==> src/rtl/div_unit.sv <==
// Iterative restoring divider for the execute stage: one quotient bit per cycle, signed or
// unsigned, freezing the pipeline through div_stall until the result is ready.
module div_unit #(
  parameter int unsigned WIDTH = 16
) (
  input  logic             clk,
  input  logic             rst,
  input  logic             i_start,
  input  logic             i_signed_mode,
  input  logic [WIDTH-1:0] i_dividend,
  input  logic [WIDTH-1:0] i_divisor,
  input  logic             i_flush,
  output logic             o_div_stall,
  output logic             o_done,
  output logic [WIDTH-1:0] o_quotient,
  output logic [WIDTH-1:0] o_remainder,
  output logic             o_div_by_zero
);

  localparam int unsigned CntW = $clog2(WIDTH) + 1;
  localparam logic [CntW-1:0] CntLast = CntW'(WIDTH - 1);
  localparam logic [CntW-1:0] CntOne  = CntW'(1);

  typedef enum logic [1:0] {
    StIdle = 2'b00,
    StCalc = 2'b01,
    StFix  = 2'b10,
    StDone = 2'b11
  } state_e;

  state_e           r_state, w_state_nxt;
  logic [CntW-1:0]  r_cnt, w_cnt_nxt;
  logic [WIDTH:0]   r_rem, w_rem_nxt;
  logic [WIDTH-1:0] r_quo, w_quo_nxt;
  logic [WIDTH-1:0] r_dvsr, w_dvsr_nxt;
  logic             r_neg_q, w_neg_q_nxt;
  logic             r_neg_r, w_neg_r_nxt;
  logic [WIDTH-1:0] r_quotient, w_quotient_nxt;
  logic [WIDTH-1:0] r_remainder, w_remainder_nxt;
  logic             r_dbz, w_dbz_nxt;

  logic             w_accept;
  logic             w_dvd_neg, w_dvs_neg;
  logic [WIDTH-1:0] w_dvd_abs, w_dvs_abs;
  logic [WIDTH:0]   w_shift, w_trial;

  assign w_accept  = (r_state == StIdle) && i_start && !i_flush;
  assign w_dvd_neg = i_signed_mode && i_dividend[WIDTH-1];
  assign w_dvs_neg = i_signed_mode && i_divisor[WIDTH-1];
  assign w_dvd_abs = w_dvd_neg ? -i_dividend : i_dividend;
  assign w_dvs_abs = w_dvs_neg ? -i_divisor : i_divisor;

  // Partial remainder stays below the divisor, so the shifted value never overflows WIDTH+1 bits
  // and the trial result's MSB is a clean borrow flag.
  assign w_shift = (r_rem << 1) | {{WIDTH{1'b0}}, r_quo[WIDTH-1]};
  assign w_trial = w_shift - {1'b0, r_dvsr};

  always_comb begin
    w_state_nxt     = r_state;
    w_cnt_nxt       = r_cnt;
    w_rem_nxt       = r_rem;
    w_quo_nxt       = r_quo;
    w_dvsr_nxt      = r_dvsr;
    w_neg_q_nxt     = r_neg_q;
    w_neg_r_nxt     = r_neg_r;
    w_quotient_nxt  = r_quotient;
    w_remainder_nxt = r_remainder;
    w_dbz_nxt       = r_dbz;

    unique case (r_state)
      StIdle: begin
        if (w_accept) begin
          if (i_divisor == '0) begin
            w_state_nxt     = StDone;
            w_quotient_nxt  = '1;
            w_remainder_nxt = i_dividend;
            w_dbz_nxt       = 1'b1;
          end else begin
            w_state_nxt = StCalc;
            w_cnt_nxt   = '0;
            w_rem_nxt   = '0;
            w_quo_nxt   = w_dvd_abs;
            w_dvsr_nxt  = w_dvs_abs;
            w_neg_q_nxt = w_dvd_neg ^ w_dvs_neg;
            w_neg_r_nxt = w_dvd_neg;
            w_dbz_nxt   = 1'b0;
          end
        end
      end
      StCalc: begin
        // Dividend bits shift out of r_quo's top as quotient bits shift in at the bottom.
        w_quo_nxt = {r_quo[WIDTH-2:0], ~w_trial[WIDTH]};
        w_rem_nxt = w_trial[WIDTH] ? w_shift : w_trial;
        w_cnt_nxt = r_cnt + CntOne;
        if (r_cnt == CntLast) begin
          w_state_nxt = StFix;
        end
      end
      StFix: begin
        w_quotient_nxt  = r_neg_q ? -r_quo : r_quo;
        w_remainder_nxt = r_neg_r ? -r_rem[WIDTH-1:0] : r_rem[WIDTH-1:0];
        w_state_nxt     = StDone;
      end
      StDone: begin
        w_state_nxt = StIdle;
      end
      default: begin
        w_state_nxt = StIdle;
      end
    endcase

    // A squashed instruction must leave the visible result untouched.
    if (i_flush) begin
      w_state_nxt     = StIdle;
      w_quotient_nxt  = r_quotient;
      w_remainder_nxt = r_remainder;
      w_dbz_nxt       = r_dbz;
    end
  end

  always_ff @(posedge clk or posedge rst) begin
    if (rst) begin
      r_state     <= StIdle;
      r_cnt       <= '0;
      r_rem       <= '0;
      r_quo       <= '0;
      r_dvsr      <= '0;
      r_neg_q     <= 1'b0;
      r_neg_r     <= 1'b0;
      r_quotient  <= '0;
      r_remainder <= '0;
      r_dbz       <= 1'b0;
    end else begin
      r_state     <= w_state_nxt;
      r_cnt       <= w_cnt_nxt;
      r_rem       <= w_rem_nxt;
      r_quo       <= w_quo_nxt;
      r_dvsr      <= w_dvsr_nxt;
      r_neg_q     <= w_neg_q_nxt;
      r_neg_r     <= w_neg_r_nxt;
      r_quotient  <= w_quotient_nxt;
      r_remainder <= w_remainder_nxt;
      r_dbz       <= w_dbz_nxt;
    end
  end

  // Stall rises combinationally with start so the pipeline freezes in the issue cycle.
  assign o_div_stall   = w_accept || (r_state == StCalc) || (r_state == StFix);
  assign o_done        = (r_state == StDone) && !i_flush;
  assign o_quotient    = r_quotient;
  assign o_remainder   = r_remainder;
  assign o_div_by_zero = r_dbz;

endmodule

==> config.mk <==
export PLATFORM = asap7
export DESIGN_NAME = div_unit
export DESIGN_NICKNAME = d
export VERILOG_FILES = /design/src/rtl/div_unit.sv
export SDC_FILE = /design/constraint.sdc
export NUM_CORES = 1
export LEC_CHECK = 0
export BUFFER_PORTS_ARGS = -buffer_cell BUFx2_ASAP7_75t_R
export CAP_MARGIN = 20
export CORE_ASPECT_RATIO = 0.6
export CORE_MARGIN = 0.5
export CORE_UTILIZATION = 30
export CORNER = BC
export CTS_BUF_LIST = BUFx8_ASAP7_75t_R
export CTS_CLUSTER_DIAMETER = 10
export CTS_CLUSTER_SIZE = 16
export DETAILED_ROUTE_END_ITERATION = 7
export HOLD_SLACK_MARGIN = 3.0
export PLACE_DENSITY = 0.59
export SKIP_LAST_GASP = 1
export SLEW_MARGIN = 25
export SYNTH_ARGS = -nofsm -noshare
export SYNTH_HDL_FRONTEND = slang
export SYNTH_SLANG_ARGS = --single-unit
==> constraint.sdc <==
# times in ps, capacitances in fF
create_clock -name clk -period 405 [get_ports clk]
set_input_delay 60.75 -clock clk [delete_from_list [all_inputs] [get_ports clk]]
set_output_delay 60.75 -clock clk [all_outputs]
set_load 5 [all_outputs]
==> asap7_excerpts/config.mk <==
# Some lines of asap7/config.mk
# A value set with ?= is a default, which the design's own settings replace.
export DONT_USE_CELLS          = *x1p*_ASAP7* *xp*_ASAP7*
export DONT_USE_CELLS          += SDF* ICG*
export IO_PLACER_H             ?= M4
export IO_PLACER_V             ?= M5
export MIN_ROUTING_LAYER       ?= M2
export MIN_CLK_ROUTING_LAYER   ?= M4
export MAX_ROUTING_LAYER       ?= M7
==> asap7_excerpts/tech.lef <==
# Some lines of asap7/lef/asap7_tech_1x_201209.lef
LAYER M1
  TYPE ROUTING ;
  DIRECTION VERTICAL ;
  PITCH 0.036 ;
  WIDTH 0.018 ;
END M1
LAYER M2
  TYPE ROUTING ;
  DIRECTION HORIZONTAL ;
  WIDTH 0.018 ;
  PITCH 0.045 0.036 ;
END M2
LAYER M3
  TYPE ROUTING ;
  DIRECTION VERTICAL ;
  PITCH 0.036 ;
  WIDTH 0.018 ;
END M3
LAYER M4
  TYPE ROUTING ;
  DIRECTION HORIZONTAL ;
  PITCH 0.048 ;
  WIDTH 0.024 ;
END M4
LAYER M5
  TYPE ROUTING ;
  DIRECTION VERTICAL ;
  PITCH 0.048 ;
  WIDTH 0.024 ;
END M5
LAYER M6
  TYPE ROUTING ;
  DIRECTION HORIZONTAL ;
  PITCH 0.064 ;
  WIDTH 0.032 ;
END M6
LAYER M7
  TYPE ROUTING ;
  DIRECTION VERTICAL ;
  PITCH 0.064 ;
  WIDTH 0.032 ;
  TYPE ROUTING ;
  DIRECTION VERTICAL ;
END M7
# Some lines of asap7/lef/asap7sc7p5t_28_R_1x_220121a.lef
SITE asap7sc7p5t
  CLASS CORE ;
  SIZE 0.054 BY 0.270 ;
END asap7sc7p5t
==> asap7_excerpts/setRC.tcl <==
# Some lines of asap7/setRC.tcl
# kohm/um and fF/um, for estimates until the routed wires are extracted.
set_layer_rc -layer M2 -resistance 4.62311E-02 -capacitance 1.84542E-01
set_layer_rc -layer M3 -resistance 3.63251E-02 -capacitance 1.53955E-01
set_layer_rc -layer M4 -resistance 2.03083E-02 -capacitance 1.89434E-01
set_layer_rc -layer M5 -resistance 1.93005E-02 -capacitance 1.71593E-01
set_layer_rc -layer M6 -resistance 1.18619E-02 -capacitance 1.76146E-01
set_layer_rc -layer M7 -resistance 1.25311E-02 -capacitance 1.47030E-01
set_wire_rc -signal -resistance 3.23151E-02 -capacitance 1.73323E-01
set_wire_rc -clock -resistance 5.13971E-02 -capacitance 1.44549E-01
==> asap7_excerpts/cells.lib <==
/* Excerpt of the cell library that the flow read, with its values unchanged. It holds, for a
   selection of cell families, the type with the most total area after synthesis of the first run.
   It also covers part of the worst setup path after layout of the first run. Some of that path's
   arcs have their delay table, with only the index points near the path's slews and loads. Units
   and nominal conditions, the same in each file, are given once. Everything else is left out. */
/* asap7/lib/NLDM/asap7sc7p5t_AO_RVT_FF_nldm_211120.lib.gz */
library (asap7sc7p5t_AO_RVT_FF_nldm_211120) {
  delay_model : table_lookup;
  capacitive_load_unit (1,ff);
  leakage_power_unit : "1pW";
  time_unit : "1ps";
  voltage_unit : "1V";
  input_threshold_pct_fall : 50;
  input_threshold_pct_rise : 50;
  nom_temperature : 0;
  nom_voltage : 0.77;
  output_threshold_pct_fall : 50;
  output_threshold_pct_rise : 50;
  slew_lower_threshold_pct_fall : 10;
  slew_lower_threshold_pct_rise : 10;
  slew_upper_threshold_pct_fall : 90;
  slew_upper_threshold_pct_rise : 90;
  operating_conditions (PVT_0P77V_0C) {
    process : 1;
    temperature : 0;
    voltage : 0.77;
  }
  cell (AO21x1_ASAP7_75t_R) {
    area : 0.08748;
    leakage_power () {
      value : 82.0151;
    }
    pin (Y) {
      direction : output;
      function : "(A1 * A2) + (B)";
    }
    pin (A1) {
      direction : input;
      capacitance : 0.620008;
      rise_capacitance : 0.620008;
      fall_capacitance : 0.611597;
    }
    pin (A2) {
      direction : input;
      capacitance : 0.634173;
      rise_capacitance : 0.634173;
      fall_capacitance : 0.634001;
    }
    pin (B) {
      direction : input;
      capacitance : 0.634463;
      rise_capacitance : 0.626818;
      fall_capacitance : 0.634463;
    }
  }
}
/* asap7/lib/NLDM/asap7sc7p5t_INVBUF_RVT_FF_nldm_220122.lib.gz */
library (asap7sc7p5t_INVBUF_RVT_FF_nldm_211120) {
  lu_table_template (delay_template_7x7_x1) {
    variable_1 : input_net_transition;
    variable_2 : total_output_net_capacitance;
  }
  cell (BUFx2_ASAP7_75t_R) {
    area : 0.0729;
    pin (Y) {
      direction : output;
      function : "A";
      timing () {
        related_pin : "A";
        timing_sense : positive_unate;
        timing_type : combinational;
        cell_fall (delay_template_7x7_x1) {
          index_1 ("5, 10");
          index_2 ("1.44, 2.88");
          values ( \
            "13.3951, 15.6055", \
            "15.033, 17.2451" \
          );
        }
      }
    }
    pin (A) {
      direction : input;
      capacitance : 0.577042;
      rise_capacitance : 0.577042;
      fall_capacitance : 0.576706;
    }
  }
}
/* asap7/lib/NLDM/asap7sc7p5t_OA_RVT_FF_nldm_211120.lib.gz */
library (asap7sc7p5t_OA_RVT_FF_nldm_211120) {
  lu_table_template (delay_template_7x7_x1) {
    variable_1 : input_net_transition;
    variable_2 : total_output_net_capacitance;
  }
  cell (OA211x2_ASAP7_75t_R) {
    area : 0.11664;
    leakage_power () {
      value : 109.87;
    }
    pin (Y) {
      direction : output;
      function : "(A1 * B * C) + (A2 * B * C)";
    }
    pin (A1) {
      direction : input;
      capacitance : 0.541166;
      rise_capacitance : 0.536639;
      fall_capacitance : 0.541166;
    }
    pin (A2) {
      direction : input;
      capacitance : 0.570419;
      rise_capacitance : 0.570067;
      fall_capacitance : 0.570419;
    }
    pin (B) {
      direction : input;
      capacitance : 0.437017;
      rise_capacitance : 0.437017;
      fall_capacitance : 0.430291;
    }
    pin (C) {
      direction : input;
      capacitance : 0.447261;
      rise_capacitance : 0.447261;
      fall_capacitance : 0.439142;
    }
  }
  cell (OA21x2_ASAP7_75t_R) {
    area : 0.10206;
    pin (Y) {
      direction : output;
      function : "(A1 * B) + (A2 * B)";
      timing () {
        related_pin : "A2";
        timing_sense : positive_unate;
        timing_type : combinational;
        cell_rise (delay_template_7x7_x1) {
          index_1 ("80, 160, 320");
          index_2 ("1.44, 2.88");
          values ( \
            "27.9889, 30.6304", \
            "34.1235, 36.9987", \
            "41.4966, 44.7201" \
          );
        }
      }
    }
    pin (A1) {
      direction : input;
      capacitance : 0.618357;
      rise_capacitance : 0.61012;
      fall_capacitance : 0.618357;
    }
    pin (A2) {
      direction : input;
      capacitance : 0.64849;
      rise_capacitance : 0.64849;
      fall_capacitance : 0.648421;
    }
    pin (B) {
      direction : input;
      capacitance : 0.636321;
      rise_capacitance : 0.636321;
      fall_capacitance : 0.629252;
    }
  }
  cell (OAI21x1_ASAP7_75t_R) {
    area : 0.11664;
    pin (Y) {
      direction : output;
      function : "(!A1 * !A2) + (!B)";
      timing () {
        related_pin : "A2";
        timing_sense : negative_unate;
        timing_type : combinational;
        cell_rise (delay_template_7x7_x1) {
          index_1 ("20, 40");
          index_2 ("2.88, 5.76");
          values ( \
            "16.8088, 24.1873", \
            "20.5735, 28.794" \
          );
        }
      }
    }
    pin (A1) {
      direction : input;
      capacitance : 1.23921;
      rise_capacitance : 1.23921;
      fall_capacitance : 1.22492;
    }
    pin (A2) {
      direction : input;
      capacitance : 1.07892;
      rise_capacitance : 1.07761;
      fall_capacitance : 1.07892;
    }
    pin (B) {
      direction : input;
      capacitance : 1.37889;
      rise_capacitance : 1.37827;
      fall_capacitance : 1.37889;
    }
  }
}
/* asap7/lib/NLDM/asap7sc7p5t_SIMPLE_RVT_FF_nldm_211120.lib.gz */
library (asap7sc7p5t_SIMPLE_RVT_FF_nldm_250407) {
  lu_table_template (delay_template_7x7) {
    variable_1 : input_net_transition;
    variable_2 : total_output_net_capacitance;
  }
  cell (AND2x2_ASAP7_75t_R) {
    area : 0.08748;
    pin (Y) {
      direction : output;
      function : "(A * B)";
      timing () {
        related_pin : "B";
        timing_sense : positive_unate;
        timing_type : combinational;
        cell_rise (delay_template_7x7) {
          index_1 ("20, 40, 80");
          index_2 ("11.52, 23.04, 46.08");
          values ( \
            "33.439, 48.7714, 79.2408", \
            "37.1895, 52.5519, 83.0027", \
            "41.8233, 57.2419, 87.7866" \
          );
        }
      }
    }
    pin (A) {
      direction : input;
      capacitance : 0.565527;
      rise_capacitance : 0.565527;
      fall_capacitance : 0.554236;
    }
    pin (B) {
      direction : input;
      capacitance : 0.577011;
      rise_capacitance : 0.576139;
      fall_capacitance : 0.577011;
    }
  }
  cell (OR2x6_ASAP7_75t_R) {
    area : 0.17496;
    pin (Y) {
      direction : output;
      function : "(A) + (B)";
      timing () {
        related_pin : "B";
        timing_sense : positive_unate;
        timing_type : combinational;
        cell_fall (delay_template_7x7) {
          index_1 ("5, 10, 20, 40");
          index_2 ("23.04, 46.08");
          values ( \
            "29.1725, 38.9046", \
            "30.3842, 40.1195", \
            "32.7001, 42.4409", \
            "36.7153, 46.5087" \
          );
        }
      }
    }
    pin (A) {
      direction : input;
      capacitance : 1.11296;
      rise_capacitance : 1.11296;
      fall_capacitance : 1.11205;
    }
    pin (B) {
      direction : input;
      capacitance : 1.10821;
      rise_capacitance : 1.08337;
      fall_capacitance : 1.10821;
    }
  }
  cell (OR5x1_ASAP7_75t_R) {
    area : 0.11664;
    pin (Y) {
      direction : output;
      function : "(A) + (B) + (C) + (D) + (E)";
      timing () {
        related_pin : "D";
        timing_sense : positive_unate;
        timing_type : combinational;
        cell_fall (delay_template_7x7) {
          index_1 ("5, 10, 20");
          index_2 ("2.88, 5.76");
          values ( \
            "39.3472, 47.8413", \
            "40.2692, 48.7728", \
            "41.9195, 50.4247" \
          );
        }
      }
    }
    pin (A) {
      direction : input;
      capacitance : 0.56734;
      rise_capacitance : 0.56734;
      fall_capacitance : 0.565436;
    }
    pin (B) {
      direction : input;
      capacitance : 0.522478;
      rise_capacitance : 0.511084;
      fall_capacitance : 0.522478;
    }
    pin (C) {
      direction : input;
      capacitance : 0.520474;
      rise_capacitance : 0.508527;
      fall_capacitance : 0.520474;
    }
    pin (D) {
      direction : input;
      capacitance : 0.52088;
      rise_capacitance : 0.508005;
      fall_capacitance : 0.52088;
    }
    pin (E) {
      direction : input;
      capacitance : 0.561649;
      rise_capacitance : 0.547954;
      fall_capacitance : 0.561649;
    }
  }
  cell (XNOR2x2_ASAP7_75t_R) {
    area : 0.16038;
    cell_leakage_power : 154.365;
    leakage_power () {
      value : 154.365;
    }
    pin (Y) {
      direction : output;
      function : "(A * B) + (!A * !B)";
    }
    pin (A) {
      direction : input;
      capacitance : 1.08224;
      rise_capacitance : 1.07583;
      fall_capacitance : 1.08224;
    }
    pin (B) {
      direction : input;
      capacitance : 1.01434;
      rise_capacitance : 1.01434;
      fall_capacitance : 0.918217;
    }
  }
}
/* asap7/lib/NLDM/asap7sc7p5t_SEQ_RVT_FF_nldm_220123.lib */
library (asap7sc7p5t_SEQ_RVT_FF_nldm_220123) {
  cell (DFFASRHQNx1_ASAP7_75t_R) {
    area : 0.37908;
    leakage_power () {
      value : 190.671;
    }
    pin (QN) {
      direction : output;
      function : "IQN";
    }
    pin (CLK) {
      direction : input;
      capacitance : 0.503152;
      rise_capacitance : 0.503152;
      fall_capacitance : 0.502958;
    }
    pin (D) {
      direction : input;
      capacitance : 0.623429;
      rise_capacitance : 0.623429;
      fall_capacitance : 0.620511;
    }
    pin (RESETN) {
      direction : input;
      capacitance : 0.802909;
      rise_capacitance : 0.802909;
      fall_capacitance : 0.800303;
    }
    pin (SETN) {
      direction : input;
      capacitance : 1.16446;
      rise_capacitance : 1.16211;
      fall_capacitance : 1.16446;
    }
    ff (IQN,IQNN) {
      clear : "!SETN";
      clocked_on : "CLK";
      next_state : "!D";
      preset : "!RESETN";
    }
  }
}
Cells and area after synthesis of the first run, for the excerpt's cell types --
Instances and area:
- DFFASRHQNx1 | count 90, area 34.117 um^2
- XNOR2x2 | count 71, area 11.387 um^2
- AO21x1 | count 79, area 6.911 um^2
- OA211x2 | count 45, area 5.249 um^2
- OA21x2 | count 43, area 4.389 um^2
- AND2x2 | count 38, area 3.324 um^2
- BUFx2 | count 35, area 2.552 um^2
- OAI21x1 | count 11, area 1.283 um^2
- OR5x1 | count 3, area 0.350 um^2
- OR2x6 | count 1, area 0.175 um^2
- other types (25) | count 334, area 30.866 um^2
- all cells | count 750, area 100.602 um^2

Cell delays on the worst setup path of the routed design of the first run --
Extracted parasitics: loads include the wires, and delays are computed at the effective capacitance, not at the whole load.
Launch: path type input port to flip-flop, input arrival 60.8 ps
Arc by arc:
- BUFx2 | arc A to Y, transitions fall to fall, input wire delay 0.0 ps, slew at the input 0.1 ps, fanout 3, load 2.26 fF, arc delay 13.0 ps, output arrival 73.8 ps
- OR5x1 | arc D to Y, transitions fall to fall, input wire delay 0.1 ps, slew at the input 9.1 ps, fanout 4, load 2.88 fF, arc delay 39.9 ps, output arrival 113.8 ps
- OR5x1 | arc E to Y, transitions fall to fall, input wire delay 0.4 ps, slew at the input 23.2 ps, fanout 5, load 5.56 fF, arc delay 49.5 ps, output arrival 163.7 ps
- OR5x1 | arc E to Y, transitions fall to fall, input wire delay 1.8 ps, slew at the input 38.2 ps, fanout 3, load 2.10 fF, arc delay 41.4 ps, output arrival 207.0 ps
- OR3x1 | arc C to Y, transitions fall to fall, input wire delay 0.2 ps, slew at the input 19.3 ps, fanout 2, load 2.40 fF, arc delay 27.5 ps, output arrival 234.6 ps
- OR2x6 | arc B to Y, transitions fall to fall, input wire delay 0.2 ps, slew at the input 17.3 ps, fanout 23, load 23.78 fF, arc delay 28.4 ps, output arrival 263.1 ps
- OAI21x1 | arc A2 to Y, transitions fall to rise, input wire delay 6.9 ps, slew at the input 36.5 ps, fanout 3, load 3.74 fF, arc delay 22.2 ps, output arrival 292.2 ps
- AND2x2 | arc B to Y, transitions rise to rise, input wire delay 0.2 ps, slew at the input 31.1 ps, fanout 29, load 22.50 fF, arc delay 46.0 ps, output arrival 338.4 ps
- OA21x2 | arc A2 to Y, transitions rise to rise, input wire delay 10.7 ps, slew at the input 82.4 ps, fanout 1, load 0.84 fF, arc delay 27.1 ps, output arrival 376.2 ps
End of the path: arrival time 376.3 ps, required time 433.6 ps, setup slack 57.3 ps

==> impl_metrics.yaml, run 1 <==
clock_network:
  cts_tree: "done"
  htree_levels: 3
  postCtsSetupRepairBufs: 0
  clk_latency_ps: 44
  post_cts_resized: 0
  cts-root-buf: "BUFx8"
  cts_buffers: 9
  cts_hold_buf: 0
  clock-sinks: 90
  ctsLongestPathBuffers: 2
  clk_pin_slew_ps: 13
synth:
  ys_seq_area_share_pct: 33.9
  yosys_warnings: 1
  synth_cell_types: 35
  avgSynthCellArea_um2: 0.134
  synth_seq_cells: 90
  syn_area_um2: 101
  netlist_instances: 750
floorplan:
  die_y_um: 15.2
  die_area_um2: 374
  ioPinCount: 72
  start_util_pct: 30.4
  rows: 52
  die_x_um: 24.6
  core_area_um2: 331
placed_design:
  numPortBuffers: 71
  globalplace.congestion: 0.544
  dp_hpwl_um: 1760
timing:
  hold_violations: 0
  maxSlewViolCount: 0
  fin_crit_sh_pct: 85.8
  min_period_ps: 348
  tightest_slew_ps: 197
  clock_skew_ps: 2.77
  report.final.setup_viol: 0
  setup_tns_ps: 0
  rsz0062_at_grt: "false"
  slew_headroom_pct: 38.3
  max_freq_mhz: 2880
  whs_ps: 13.8
setup_path:
  crit_slowest_cell: "OR5x1"
  cp_max_fo: 29
  path_cells: "BUFx2 > OR5x1 > OR5x1 > OR5x1 > OR3x1 > OR2x6 > OAI21x1 > AND2x2 > OA21x2"
  worstPathRequired_ps: 434
  crit_top_cell: "OR5x1"
  slowest_delay_ps: 49
  crit_arrival_ps: 376
  critPathKind: "in2reg"
  start_kind: "input pin"
  critPathCaptureType: "flop"
routing:
  firstDrtPassIters: 4
  drcViolationCount: 0
  drtAntennaViolNets: 0
  wirelength_um: 2340
  num_vias: 7507
  drt_iter0_drc: 242
  wire_per_inst_um: 2.34
  vias_per_cell: 7.52
global_routing:
  grt_pass1_vias: 6344
  grt_use_total_pct: 7.65
  overflow: 0
  grt_pass1_wl_um: 3530
  grt_max_degree: 90
power_and_ir_drop:
  power_leakage_nw: 67.4
  power.density_mw_per_mm2: 14700
  vdd_drop_max_v: 0.00405
final_layout:
  drive_gt1_share_pct: 37.5
  nets: 928
  mostFrequentLayoutCells: "90 x DFFASRHQNx1, 90 x TIEHIx1, 88 x INVx1, 79 x AO21x1"
  antennaDiodeCount: 0
  area_delta_synth_final_pct: 11.9
flow_run:
  cap_violations: 0
status:
  outcome: "complete, no violations"
hold_path:
  hold_class: "in2async"
==> metrics by stage <==
stage	instance area, µm²	total power [W]	instances	worst slack [ps]	utilization (%)
floorplan	104	0.00131	839	78.2	-
global placement	110	0.00140	983	23.7	33.3
detailed placement	110	0.00141	983	21.4	33.3
CTS	113	0.00166	998	60.5	34.0
global route	113	0.00171	998	47.4	34.0
finish	113	0.00166	998	57.3	34.0
==> routing by layer <==
metal	routed length, µm	global-route usage, %
M2	1140	21.2
M3	906	11.7
M4	231	3.06
M5	59	1.92
M6	0	0
M7	0	0
==> worst max-delay path, delay by kind of cell <==
kind	cells	cell delay, ps
buf+inv	1	13
compound gates	2	49
simple gates	6	233
==> sequential cells by signal (all words and copies together) (netlist names) <==
name / count
o_div_by_zero: 1
o_quotient: 16
o_remainder: 16
r_cnt: 5
r_dvsr: 16
r_neg_q: 1
r_neg_r: 1
r_quo: 16
r_rem: 16
r_state: 2
==> final cells by class <==
cell class	count	area [µm²]
multi-input cells	528	59.1
flip-flops and latches	90	34.1
inverters	87	3.82
clock inverters	4	0.233
repair buffers	84	6.43
clock buffers	11	1.92
tie cells	90	3.94
fillers	1599	219
well taps	104	3.03
==> where the power goes <==
group | leakage [nW] | internal, W | switching [W] | total, W
Sequential | 10.4 | 0.000372 | 0.000114 | 0.000486
Clock | 1.80 | 0.000126 | 0.000125 | 0.000251
Combinational | 55.2 | 0.000520 | 0.000398 | 0.000918
==> kinds of logic (layout without fill, tap and decap cells) <==
| group | Yosys count | count (layout) | synth area share, % |
|---|---|---|---|
| other cells | 1 | 90 | 0.0435 |
| simple gates | 188 | 188 | 17.2 |
| buf+inv | 131 | 186 | 7.28 |
| flops | 90 | 90 | 33.9 |
| fa+ha+maj | 10 | 10 | 1.38 |
| xor+xnor | 92 | 92 | 14.7 |
| compound gates | 238 | 238 | 25.6 |
==> worst paths after layout <==
path                                            start                         end  slack [ps]  cells past startpoint
max reg2reg                     r_dvsr[0]$_DFFE_PP0P_       r_rem[15]$_DFFE_PP0P_          61                     13
min in group clk                              i_flush      r_state[0]$_DFFE_PP0P_          27                      2
min reg2reg                o_quotient[15]$_DFFE_PP0P_  o_quotient[15]$_DFFE_PP0P_          38                      1
max in group asynchronous                         rst       r_dvsr[4]$_DFFE_PP0P_         302                      3
min                                               rst  o_quotient[13]$_DFFE_PP0P_          14                      2
max                                      i_divisor[3]   o_quotient[2]$_DFFE_PP0P_          57                      9
==> Yosys cell counts, drive strengths merged <==
library cell / instances / area (µm²)
AO221: 7 / 1.02
XNOR2: 71 / 11.4
AOI211: 1 / 0.175
AO32: 16 / 1.87
AOI22: 6 / 0.875
AND2: 38 / 3.32
MAJ: 9 / 1.18
NAND2: 47 / 4.23
AND3: 34 / 2.97
OA31: 2 / 0.437
DFFASRHQN: 90 / 34.1
OR2: 5 / 0.525
TIEHI: 1 / 0.0437
OR5: 3 / 0.350
OAI21: 11 / 1.28
AND4: 5 / 0.510
OA211: 45 / 5.25
XOR2: 21 / 3.37
AO21: 79 / 6.91
BUF: 44 / 3.51
OA21: 43 / 4.39
AOI21: 22 / 2.57
INV: 87 / 3.81
NAND3: 5 / 0.802
NOR2: 18 / 1.57
OR3: 27 / 2.36
FA: 1 / 0.204
OA22: 1 / 0.146
AOI221: 2 / 0.408
OR4: 6 / 0.612
AO22: 3 / 0.394
No activity file was read; power rests on OpenSTA's default activity.
==> inputs of run 2 (changes only) <==
--- a/config.mk
+++ b/config.mk
@@ -5,6 +5,7 @@
 export SDC_FILE = /design/constraint.sdc
 export NUM_CORES = 1
 export LEC_CHECK = 0
+export ABC_AREA = 1
 export BUFFER_PORTS_ARGS = -buffer_cell BUFx2_ASAP7_75t_R
 export CAP_MARGIN = 20
 export CORE_ASPECT_RATIO = 0.6
==> run 2 against run 1 <==
Net effect: hold slack better by 18 ps; sequential cell count stayed put; combinational power is 130% higher; clock skew is 0.83 ps higher; first-iteration DRC count is 38% lower; largest power group unchanged; highest routed layer unchanged.
==> impl_metrics.yaml, run 2 <==
routing:
  vias_per_cell: 6.88
  firstDrtPassIters: 2
  wirelength_um: 2750
  drtAntennaViolNets: 0
  drcViolationCount: 0
  num_vias: 8451
  drt_iter0_drc: 151
  wire_per_inst_um: 2.24
synth:
  netlist.area_leader.share_pct: 29.1
  synth_seq_cells: 90
  syn_area_um2: 117
  synth_cell_types: 38
  yosysMostFrequentCell: "INVx1"
  synth-async-reset-ratio_pct: 100
  synth.area.top_cells: "DFFASRHQNx1 29%, NAND2x1 9.5%, OAI21x1 7.7%"
  ys.flop_type: "DFFASRHQNx1"
  yosys_warnings: 1
  avgSynthCellArea_um2: 0.125
  synth_commonest_cells: "135 x INVx1, 128 x NAND2x1, 99 x NOR2x1"
  ys_seq_area_share_pct: 29.1
  yosys.area.top_type: "DFFASRHQNx1"
  netlist_instances: 937
final_layout:
  area_delta_synth_final_pct: 11.3
  fin_area_um2: 131
  num-fill-cells: 1893
  antennaDiodeCount: 0
  drive_gt1_share_pct: 24.2
  nets: 1121
  multi_input_area_um2: 73.6
  final_common_cell: "INVx1"
  ff_latch_area_um2: 34.1
  mostFrequentLayoutCells: "135 x INVx1, 128 x NAND2x1, 99 x NOR2x1, 90 x DFFASRHQNx1, 90 x TIEHIx1"
status:
  outcome: "complete, no violations"
setup_path:
  critPathKind: "reg2reg"
  worstPathRequired_ps: 435
  reg2reg_from: "r_quo[15]$_DFFE_PP0P_"
  critPathCaptureType: "flop"
  start_kind: "flop"
  reg2reg_to: "r_rem[15]$_DFFE_PP0P_"
  cp_max_fo: 9
  crit_arrival_ps: 335
  r2r_slack_ps: 100
  crit_end: "r_rem[15]$_DFFE_PP0P_"
  reg2reg_depth: 12
  cp-startpoint: "r_quo[15]$_DFFE_PP0P_"
clock_network:
  cts_buffers: 9
  ctsLongestPathBuffers: 2
  clk_pin_slew_ps: 16
  cts_hold_buf: 0
  htree_levels: 3
  post_cts_resized: 0
  postCtsSetupRepairBufs: 0
  cts_tree: "done"
  clock-sinks: 90
  clk_latency_ps: 45
  cts-root-buf: "BUFx8"
timing:
  setup_tns_ps: 0
  rsz0062_at_grt: "false"
  clock_skew_ps: 3.60
  tightest_slew_ps: 172
  maxSlewViolCount: 0
  min_period_ps: 305
  report.final.setup_viol: 0
  hold_violations: 0
  fin_crit_sh_pct: 75.4
  slew_headroom_pct: 46.2
  max_freq_mhz: 3280
hold_path:
  hold_class: "in2reg"
floorplan:
  die_area_um2: 433
  die_y_um: 16.3
  ioPinCount: 72
  die_x_um: 26.5
  core_area_um2: 385
  start_util_pct: 30.4
  rows: 56
placed_design:
  dp_hpwl_um: 2160
  numPortBuffers: 71
  globalplace.congestion: 0.563
  placed_area_um2: 128
global_routing:
  grt_max_degree: 46
  grt_pass1_wl_um: 4120
  grt_use_total_pct: 7.81
  grt_pass1_vias: 7314
  overflow: 0
flow_run:
  cap_violations: 0
power_and_ir_drop:
  power_leakage_nw: 70.1
  power.density_mw_per_mm2: 23300
  vdd_drop_max_v: 0.00506
-- run 2: cell types whose count changed in the layout (fill, tap and decap cells not counted), sizes merged, moves of 22 or more --
cell	previous run	this run
OR3	27	0
OAI21	11	77
AOI21	22	67
XOR2	21	43
NOR2	18	104
XNOR2	71	12
OA211	45	1
INV	91	149
NAND2	47	161
-- run 2: kinds of logic after synthesis --
kind of cell / Yosys count / share of synthesized area, %
AOI/OAI and AO/OA: 250 / 23.4
xor gates and xnor gates: 55 / 7.53
adders and majority gates: 2 / 0.286
buffers and inverters: 177 / 8.19
DFF: 90 / 29.1
other: 1 / 0.0373
and+or+nand+nor: 362 / 31.5
-- run 2: stage by stage --
stage | util [%] | cells | worst slack [ps] | hold slack (ps) | total power, W
3_3_place_gp | 33.3 | 1213 | 86.8 | 43.6 | 0.00278
5_1_grt | 33.9 | 1229 | 87.2 | 29.3 | 0.00315
3_5_place_dp | 33.3 | 1213 | 83.2 | 42.9 | 0.00279
4_1_cts | 33.9 | 1229 | 101 | 29.1 | 0.00304
6_report | 33.9 | 1229 | 99.8 | 31.3 | 0.00304
2_1_floorplan | - | 1026 | 141 | 39.1 | 0.00253
-- run 2: final cells by class --
class | count | area share [%]
clock inverter | 7 | 0.570
timing repair buffer | 80 | 4.66
clock buffer | 9 | 1.21
inverter | 143 | 4.93
sequential | 90 | 26.1
multi-input combinational | 669 | 56.3
tap | 141 | 3.15
tie | 90 | 3.02
-- run 2: routing by layer --
layer,vias up,routed length [µm],track usage [%]
M7,-,0,0
M6,0,0,0
M5,0,62,1.60
M4,65,236,2.01
M3,453,1120,12.6
M2,4756,1330,22.4
M1,3177,-,-
-- run 2: worst min path at each step --
| stage | slack, ps | depth (start not counted) | endpoint | startpoint |
|---|---|---|---|---|
| after floorplan | 39 | 1 | r_cnt[2]$_DFFE_PP0P_ | r_cnt[2]$_DFFE_PP0P_ |
| after global placement | 44 | 1 | r_cnt[2]$_DFFE_PP0P_ | r_cnt[2]$_DFFE_PP0P_ |
| after detailed placement | 43 | 1 | r_cnt[2]$_DFFE_PP0P_ | r_cnt[2]$_DFFE_PP0P_ |
| after CTS | 29 | 2 | r_dvsr[0]$_DFFE_PP0P_ | i_divisor[0] |
| after global routing | 29 | 2 | r_dvsr[0]$_DFFE_PP0P_ | i_divisor[0] |
| final | 31 | 2 | r_dvsr[0]$_DFFE_PP0P_ | i_divisor[0] |
-- run 2: worst max-delay path, stage by stage (launching register included) --
cell	delay, ps
DFFASRHQNx1	47
INVx1	31
NOR2x1	17
FAx1	27
NAND2x1	11
AOI21x1	16
INVx1	10
OAI21x1	18
AOI21x1	21
XOR2x2	42
INVx5	17
NOR2x1	14
OAI21x1	13
-- run 2: power breakdown --
| group | internal, W | switching (W) | leakage, nW |
|---|---|---|---|
| clock | 0.000110 | 0.000134 | 1.74 |
| sequential | 0.000536 | 0.000165 | 10.2 |
| combinational | 0.000811 | 0.00128 | 58.2 |
| total | 0.00146 | 0.00158 | 70.1 |
==> inputs of run 3 (changes only) <==
--- a/config.mk
+++ b/config.mk
@@ -17,7 +17,7 @@
 export CTS_CLUSTER_SIZE = 16
 export DETAILED_ROUTE_END_ITERATION = 7
 export HOLD_SLACK_MARGIN = 3.0
-export PLACE_DENSITY = 0.59
+export PLACE_DENSITY = 0.6
 export SKIP_LAST_GASP = 1
 export SLEW_MARGIN = 25
 export SYNTH_ARGS = -nofsm -noshare
==> constraint.sdc (replaced) <==
# times in ps, capacitances in fF
create_clock -name clk -period 250 [get_ports clk]
set_input_delay 37.5 -clock clk [delete_from_list [all_inputs] [get_ports clk]]
set_output_delay 37.5 -clock clk [all_outputs]
set_load 5 [all_outputs]
==> run 3 against run 2 <==
Net effect: the flow now finishes with violations (setup timing); utilization rose by 2.1 points; cell count up 6.8%; via count is 4.5% higher; worst setup slack worse by 100 ps; sequential power up 50%; register-to-register slack lost 100 ps; critical endpoint is now r_rem[6]$_DFFE_PP0P_.
==> impl_metrics.yaml, run 3 (synthesized netlist as in run 2, its figures left out) <==
final_layout:
  area_delta_synth_final_pct: 18.2
  final_common_cell: "INVx1"
  multi_input_area_um2: 73.8
  nets: 1204
  ff_latch_area_um2: 34.1
  num-fill-cells: 1889
  antennaDiodeCount: 0
  drive_gt1_share_pct: 30.0
  mostFrequentLayoutCells: "134 x INVx1, 125 x NAND2x1, 98 x NOR2x1, 90 x DFFASRHQNx1, 90 x TIEHIx1"
status:
  outcome: "finished with violations"
  violations: "setup timing"
timing:
  hold_violations: 0
  min_period_ps: 250
  max_freq_mhz: 4000
  worst_slack_ps: -0.288
  clock_skew_ps: 3.50
  tightest_slew_ps: 110
  maxSlewViolCount: 0
  fin_crit_sh_pct: 100
  rsz0062_at_grt: "true"
  report.final.setup_viol: 1
  slew_headroom_pct: 65.6
  setup_tns_ps: -0.288
floorplan:
  die_area_um2: 433
  core_area_um2: 385
  ioPinCount: 72
  die_y_um: 16.3
  rows: 56
  start_util_pct: 30.4
  die_x_um: 26.5
routing:
  vias_per_cell: 6.73
  wirelength_um: 2780
  wire_per_inst_um: 2.12
  drtAntennaViolNets: 0
  wl_m2_um: 1300
  wl_m4_um: 287
  firstDrtPassIters: 4
  num_vias: 8835
  drcViolationCount: 0
  drt_iter0_drc: 153
  wl_m3_um: 1120
placed_design:
  numPortBuffers: 71
  place_ws_ps: -3.76
  dp_hpwl_um: 2250
  globalplace.congestion: 0.568
clock_network:
  cts-root-buf: "BUFx8"
  clock-sinks: 90
  ctsLongestPathBuffers: 2
  htree_levels: 3
  clk_pin_slew_ps: 17
  cts_buffers: 9
  cts_tree: "done"
  clk_latency_ps: 45
setup_path:
  crit_slowest_cell: "DFFASRHQNx1"
  r2r_slack_ps: -0.3
  reg2reg_to: "r_rem[6]$_DFFE_PP0P_"
  reg2reg_from: "r_dvsr[2]$_DFFE_PP0P_"
  path_cells: "XNOR2x2 > NAND2x1 > AOI21x1 > INVx1 > OAI21x1 > AOI21x1 > BUFx3 > NAND2x2 > BUFx3 > AOI21x1 > OAI21x1 > NAND2x1"
  worstPathRequired_ps: 280
  crit_arrival_ps: 281
  critPathCaptureType: "flop"
  path_buf_inv: 3
  reg2reg_depth: 12
  critPathKind: "reg2reg"
  cp_max_fo: 8
  crit_top_cell: "AOI21x1"
  slowest_delay_ps: 56
  cp_top_family: "compound AO/OA/AOI/OAI gates"
  start_kind: "flop"
power_and_ir_drop:
  power_leakage_nw: 79.2
  vdd_drop_max_v: 0.00880
  power.density_mw_per_mm2: 38300
global_routing:
  grt_max_degree: 53
  grt_pass1_vias: 7773
  overflow: 0
  grt_pass1_wl_um: 4220
  grt_use_total_pct: 7.93
hold_path:
  holdPathEnd: "r_dvsr[0]$_DFFE_PP0P_"
  min_from: "i_divisor[0]"
  hold_class: "in2reg"
  whs_path_depth: 2
flow_run:
  cap_violations: 0
run 3: metrics by stage:
step	area [µm²]	cells	utilization, %	hold slack, ps	power, W
4_1_cts	137	1301	35.7	7.48	0.00525
5_1_grt	139	1312	36.0	7.90	0.00551
3_5_place_dp	135	1284	35.0	40.5	0.00482
2_1_floorplan	121	1026	-	39.1	0.00411
6_report	139	1312	36.0	8.48	0.00532
3_3_place_gp	135	1284	35.0	40.7	0.00480
run 3: cell type report:
type                       instances  share of cell area, %
multi-input combinational        669                   53.2
sequential                        90                   24.6
timing repair buffer             163                   10.1
inverter                         143                   4.65
tap                              141                   2.96
tie                               90                   2.84
clock buffer                      11                   1.39
clock inverter                     5                  0.252
run 3: how the worst max path moves through the flow:
stage | startpoint | to | depth (start not counted)
4_1_cts | r_quo[15]$_DFFE_PP0P_ | r_quo[0]$_DFFE_PP0P_ | 13
6_report | r_dvsr[2]$_DFFE_PP0P_ | r_rem[6]$_DFFE_PP0P_ | 12
3_5_place_dp | r_quo[15]$_DFFE_PP0P_ | r_rem[3]$_DFFE_PP0P_ | 13
2_1_floorplan | r_quo[15]$_DFFE_PP0P_ | r_rem[11]$_DFFE_PP0P_ | 12
3_3_place_gp | r_quo[15]$_DFFE_PP0P_ | r_rem[2]$_DFFE_PP0P_ | 13
5_1_grt | r_quo[15]$_DFFE_PP0P_ | r_rem[6]$_DFFE_PP0P_ | 14
run 3: metal layers:
metal | share of wire, % | global-route usage (%)
M2 | 47 | 22.1
M3 | 40 | 12.8
M4 | 10 | 2.57
M5 | 2.6 | 1.73
M6 | 0 | 0
M7 | 0 | 0
run 3: what timing repair did:
item | 4_1_cts | 5_1_grt
pin swaps | 0 | 12
setup endpoints to repair | 8 | 22
hold endpoints to repair | 9 | 0
resized for setup | 1 | 6
hold buffers | 1 | 0
setup buffers | 0 | 11
run 3: power breakdown:
group / leakage [nW] / total [W] / internal [W] / switching, W
logic: 67.1 / 0.00385 / 0.00160 / 0.00225
registers: 10.2 / 0.00105 / 0.000868 / 0.000182
clock network: 1.90 / 0.000418 / 0.000208 / 0.000210
total: 79.2 / 0.00532 / 0.00268 / 0.00264
